### src/rtl/sched_ctrl_pkg.sv
// Shared types and constants for the pipeline scheduler: decode schedule
// types, interrupt defaults and the 2-bit scheduler FSM encoding.
package sched_ctrl_pkg;

    typedef enum logic [3:0] {
        SCHED_NONE          = 4'h0,
        SCHED_PAUSE_FOR_LW  = 4'h1,
        SCHED_PAUSE_FOR_MUL = 4'h2,
        SCHED_BRANCH        = 4'h3,
        SCHED_INT           = 4'h4
    } sched_type_e;

    localparam logic [15:0] SCHED_INT_VECTOR = 16'h0008;
    localparam logic [3:0]  SCHED_ERET_ID    = 4'hF;

    typedef enum logic [1:0] {
        S_RUN        = 2'd0,
        S_INT_FLUSH  = 2'd1,
        S_ERET_FLUSH = 2'd2
    } sched_state_e;

    // Cause register layout: bit 7 flags a hardware source, low nibble is the id.
    function automatic logic [7:0] sched_cause(input logic hw, input logic [3:0] id);
        return {hw, 3'b000, id};
    endfunction

endpackage

### src/rtl/sched_ctrl.sv
// Pipeline scheduler: turns decode requests and the external interrupt line
// into PC redirect, IF/ID stall/flush and ID/EX bubble; owns int_en/cause/epc.
module sched_ctrl
    import sched_ctrl_pkg::*;
#(
    parameter logic [15:0] INT_VECTOR = SCHED_INT_VECTOR,
    parameter logic [3:0]  ERET_ID    = SCHED_ERET_ID
) (
    input  logic        clk,
    input  logic        rst,
    input  logic        sci_pause_request,
    input  logic [3:0]  sci_sched_type,
    input  logic        sci_branch,
    input  logic [15:0] sci_new_pc,
    input  logic [15:0] sci_addr,
    input  logic        sci_int,
    input  logic [3:0]  sci_int_id,
    input  logic        sci_int_set,
    input  logic        sci_int_val,
    input  logic        sci_hw_int,
    input  logic [3:0]  sci_hw_int_id,
    output logic        sco_pc_load,
    output logic [15:0] sco_pc_value,
    output logic        sco_stall_if,
    output logic        sco_stall_id,
    output logic        sco_flush_id,
    output logic        sco_bubble_ex,
    output logic        sco_int_en,
    output logic [7:0]  sco_cause,
    output logic [15:0] sco_epc
);

    sched_state_e state_q, state_d;
    logic         int_en_q, int_en_d;
    logic [7:0]   cause_q, cause_d;
    logic [15:0]  epc_q, epc_d;
    logic         pend_q;
    logic [3:0]   pend_id_q;
    logic         pend_clr;

    logic is_pause, is_eret, is_swint, is_hwint;

    always_comb begin
        is_pause = sci_pause_request && (sci_sched_type == SCHED_PAUSE_FOR_LW);
        is_eret  = sci_int && (sci_int_id == ERET_ID);
        is_swint = sci_int && (sci_int_id != ERET_ID);
        is_hwint = pend_q && int_en_q && !sci_branch;
    end

    always_comb begin
        state_d       = state_q;
        int_en_d      = int_en_q;
        cause_d       = cause_q;
        epc_d         = epc_q;
        pend_clr      = 1'b0;
        sco_pc_load   = 1'b0;
        sco_pc_value  = 16'h0000;
        sco_stall_if  = 1'b0;
        sco_stall_id  = 1'b0;
        sco_flush_id  = 1'b0;
        sco_bubble_ex = 1'b0;

        unique case (state_q)
            S_RUN: begin
                if (is_pause) begin
                    // Instruction in ID is held and re-presented next cycle.
                    sco_stall_if  = 1'b1;
                    sco_stall_id  = 1'b1;
                    sco_bubble_ex = 1'b1;
                end else if (is_eret) begin
                    sco_pc_load   = 1'b1;
                    sco_pc_value  = epc_q;
                    sco_flush_id  = 1'b1;
                    sco_bubble_ex = 1'b1;
                    int_en_d      = 1'b1;
                    state_d       = S_ERET_FLUSH;
                end else if (is_swint) begin
                    sco_pc_load   = 1'b1;
                    sco_pc_value  = INT_VECTOR;
                    sco_flush_id  = 1'b1;
                    sco_bubble_ex = 1'b1;
                    epc_d         = sci_addr + 16'd1;
                    cause_d       = sched_cause(1'b0, sci_int_id);
                    int_en_d      = 1'b0;
                    state_d       = S_INT_FLUSH;
                end else if (is_hwint) begin
                    // ID instruction is squashed, so it must be re-executed on return.
                    sco_pc_load   = 1'b1;
                    sco_pc_value  = INT_VECTOR;
                    sco_flush_id  = 1'b1;
                    sco_bubble_ex = 1'b1;
                    epc_d         = sci_addr;
                    cause_d       = sched_cause(1'b1, pend_id_q);
                    int_en_d      = 1'b0;
                    pend_clr      = 1'b1;
                    state_d       = S_INT_FLUSH;
                end else begin
                    if (sci_branch) begin
                        sco_pc_load  = 1'b1;
                        sco_pc_value = sci_new_pc;
                    end
                    if (sci_int_set) begin
                        int_en_d = sci_int_val;
                    end
                end
            end
            S_INT_FLUSH, S_ERET_FLUSH: begin
                sco_flush_id  = 1'b1;
                sco_bubble_ex = 1'b1;
                state_d       = S_RUN;
            end
            default: begin
                state_d = S_RUN;
            end
        endcase
    end

    always_ff @(posedge clk or negedge rst) begin
        if (!rst) begin
            state_q  <= S_RUN;
            int_en_q <= 1'b0;
            cause_q  <= 8'h00;
            epc_q    <= 16'h0000;
        end else begin
            state_q  <= state_d;
            int_en_q <= int_en_d;
            cause_q  <= cause_d;
            epc_q    <= epc_d;
        end
    end

    // First pulse wins while pending; a pulse on the clearing cycle re-arms.
    always_ff @(posedge clk or negedge rst) begin
        if (!rst) begin
            pend_q    <= 1'b0;
            pend_id_q <= 4'h0;
        end else if (sci_hw_int && (!pend_q || pend_clr)) begin
            pend_q    <= 1'b1;
            pend_id_q <= sci_hw_int_id;
        end else if (pend_clr) begin
            pend_q    <= 1'b0;
        end
    end

    assign sco_int_en = int_en_q;
    assign sco_cause  = cause_q;
    assign sco_epc    = epc_q;

endmodule

### config.mk
export PLATFORM = ihp-sg13g2
export DESIGN_NAME = sched_ctrl
export DESIGN_NICKNAME = d
export VERILOG_FILES = /design/src/rtl/sched_ctrl_pkg.sv /design/src/rtl/sched_ctrl.sv
export SDC_FILE = /design/constraint.sdc
export NUM_CORES = 1
export LEC_CHECK = 0
export ABC_AREA = 1
export BUFFER_PORTS_ARGS = -buffer_cell sg13g2_buf_2
export CAP_MARGIN = 20
export CORE_MARGIN = 18
export CORE_UTILIZATION = 52
export CTS_BUF_LIST = sg13g2_buf_4
export CTS_CLUSTER_DIAMETER = 40
export DETAILED_ROUTE_END_ITERATION = 8
export PLACE_DENSITY = 0.89
export SETUP_SLACK_MARGIN = 0.5
export SLEW_MARGIN = 20
export SYNTH_ARGS = -nofsm -noshare
export SYNTH_HDL_FRONTEND = slang
export SYNTH_SLANG_ARGS = --single-unit
### constraint.sdc
create_clock -name clk -period 4.9 [get_ports clk]
set_input_delay 0.49 -clock clk [delete_from_list [all_inputs] [get_ports clk]]
set_output_delay 0.49 -clock clk [all_outputs]
set_load 0.1 [all_outputs]
==> flow_metrics.env <==
export IMPL_dr_pass1_iters=4
export IMPL_finalSetupTns_ns=0
export IMPL_num_vias=1834
export IMPL_ant_nets=0
export IMPL_io_pins=98
export IMPL_relSlewSlack_pct=85.9
export IMPL_clk_insertion_delay_late_ns=0.21
export IMPL_die_width_um=113
export IMPL_holdBufCountCts=0
export IMPL_ys_top_cells_by_area="dfrbpq_1, nand2_1, a21oi_1, nor2_1, inv_1"
export IMPL_drt_wl_total_mm=7.49
export IMPL_required_ns=4.41
export IMPL_outcome="finished, final reports clean"
export IMPL_nWellTaps=0
export IMPL_critical_path_top_delay_family="buffers and inverters"
export IMPL_netlist_area_um2=3090
export IMPL_initial_core_util_pct=53.2
export IMPL_rrSetupSlack_ns=3.07
export IMPL_crit_chain="buf_2 -> nand2_1 -> nor4_1 -> nor2_1 -> inv_1 -> buf_1 -> buf_1 -> a21oi_1 -> buf_2"
export IMPL_max_stage_delay_ns=0.21
export IMPL_cap_violations=0
export IMPL_area_growth_syn_to_layout_pct=34.0
export IMPL_nets=389
export IMPL_leakage_nw=126
export IMPL_cts_max_path_buffers=2
export IMPL_multi_input_area_um2=1460
export IMPL_cts_tree="done"
export IMPL_fill_cells=300
export IMPL_path_max_fanout=8
export IMPL_drc=0
export IMPL_yosys_area_top_type="dfrbpq_1"
export IMPL_cts_htree_levels=3
export IMPL_yosys_cell_types_count=23
export IMPL_yosysSeqAreaShare_pct=46.0
export IMPL_grt_max_degree=9
export IMPL_period_needed_ns=2.16
export IMPL_numCtsBuffers=9
export IMPL_hold_viol=0
export IMPL_grt_first_pass_wirelength_mm=11.3
export IMPL_grt_usage_pct=8.18
export IMPL_total_power_mw=1.13
export IMPL_finalSetupViolCount=0
export IMPL_rows=20
export IMPL_fin_crit_sh_pct=44.1
export IMPL_cts_resized=0
export IMPL_max_freq_ghz=0.463
export IMPL_clock_root_buffer="buf_4"
export IMPL_synth_top_area_share_pct=46.0
export IMPL_slew_viol_final=0
export IMPL_rsz0062_at_grt="false"
export IMPL_arrival_ns=1.67
export IMPL_ir_drop_uv=2850
export IMPL_cts_sinks=29
export IMPL_cp_start_kind="input port"
export IMPL_coreArea_um2=5810
export IMPL_synth_cells=225
export IMPL_synth_seq_cells=29
export IMPL_crit_buf_inv=5
export IMPL_die_area_um2=12800
export IMPL_portBuffers=94
export IMPL_via_per_inst=5.43
export IMPL_worst_pin_slew_ns=0.353
export IMPL_seqCellArea_um2=1420
export IMPL_wl_per_cell_um=22.2
export IMPL_clock_skew_ns=0.00481
export IMPL_yosysWarnings=1
export IMPL_diodes=0
export IMPL_die_y_um=113
export IMPL_syn_area_per_cell_um2=13.7
export IMPL_place_gp_congestion=0.484
export IMPL_dp_hpwl_mm=6.29
export IMPL_initialDrtViolationCount=109
export IMPL_grt_pass1_vias=1825
export IMPL_drv_fanout=0
export IMPL_drive_gt1_share_pct=32.8
export IMPL_cts_setup_buffers=0
export IMPL_path_clk_slew_ns=0.03
export IMPL_grt_antenna_before_repair=0
export IMPL_critical_path_class="input port to output pin"
export IMPL_cpMaxStageDelayCell="buf_2"
export IMPL_p_per_area_nw_per_um2=273
export IMPL_cp_end_kind="output pin"
export IMPL_min_path_type="flip-flop to flip-flop"
export IMPL_grt_overflow=0
## cells by family (layout without fill, tap and decap cells)
family | after synthesis | after routing | share of synthesized area (%)
flops | 29 | 29 | 46.0
other cells | 1 | 3 | 0.235
mux | 4 | 4 | 2.35
xor+xnor | 4 | 4 | 1.88
simple gates | 107 | 107 | 28.3
buf+inv | 31 | 142 | 6.29
compound gates | 49 | 49 | 14.9
## path summary, 6_finish.rpt
path                                         to  cells after the start         startpoint
worst max-delay path            sco_pc_value[6]                      9  sci_pause_request
worst min-delay path               sco_cause[7]                      2       sco_cause[7]
worst max register to register       sco_epc[9]                     11         state_q[0]
worst min register to register     sco_cause[7]                      2       sco_cause[7]
max in group asynchronous            sco_int_en                      3                rst
min in group asynchronous           sco_epc[11]                      1                rst
## placed cells by master (no fill, tap or decap), types with 3 or more instances in the layout
cell and instances:
xnor2_1 4, buf_2 94, nand2b_1 10, inv_1 23, dfrbpq_1 29, tielo 3
nor3_2 4, nor2_1 26, a21oi_1 32, o21ai_1 12, nand2_1 49, a21o_1 4
buf_1 15, mux2_1 4, buf_4 9, nor3_1 3, nand3_1 9
## tightest hold or removal path: cells and delay by family (launching register included)
family	cells	cell delay, ns
flops	1	0.18
compound gates	1	0.06
buf+inv	1	0.03
## cell type report
type / instances / share of cell area, %
clock buffer: 9 / 3.16
clock inverter: 3 / 0.395
inverter: 21 / 2.90
multi-input combinational: 164 / 35.4
sequential: 29 / 34.4
tie: 3 / 0.527
timing repair buffer: 109 / 23.3
## power breakdown
part / internal (mW) / total (mW) / switching, mW
combinational: 0.107 / 0.521 / 0.414
sequential: 0.446 / 0.485 / 0.0390
clock: 0.0687 / 0.123 / 0.0543
## stage by stage
stage	setup slack, ns	area [um^2]	instances	hold slack [ns]	util, %
floorplan	2.74	3100	227	0.284	-
global placement	2.66	3990	326	0.291	68.7
detailed placement	2.55	3990	326	0.292	68.7
CTS	2.75	4140	338	0.307	71.2
global route	2.54	4140	338	0.324	71.2
finish	2.74	4140	338	0.302	71.2
## cell usage after synthesis
library cell and count:
mux2_1 4, nor3_1 3, xnor2_1 4, buf_1 9, nor2_1 26, nand2_1 49, nand4_1 1, nand2b_1 10
nand2_2 2, inv_1 20, a22oi_1 1, o21ai_1 12, nor4_1 1, a21o_1 4, a21oi_1 32, inv_4 1
buf_2 1, nor3_2 4, nand3_1 9, tielo 1, and2_1 1, dfrbpq_1 29, nor2_2 1
## registers in the layout, indices dropped and copies added, names as in the netlist
register and flops:
pend_id_q 4, pend_q 1, sco_cause 5, sco_epc 16
sco_int_en 1, state_q 2
## layer usage
| layer | track usage [%] | share of wire [%] | vias up | wire [um] |
|---|---|---|---|---|
| Metal1 | - | - | 971 | - |
| Metal2 | 22.0 | 52 | 816 | 3870 |
| Metal3 | 12.0 | 43 | 47 | 3230 |
| Metal4 | 0 | 5.2 | 0 | 392 |
| Metal5 | 0 | 0 | - | 0 |
Note: power is estimated with default switching activity, not from simulation.
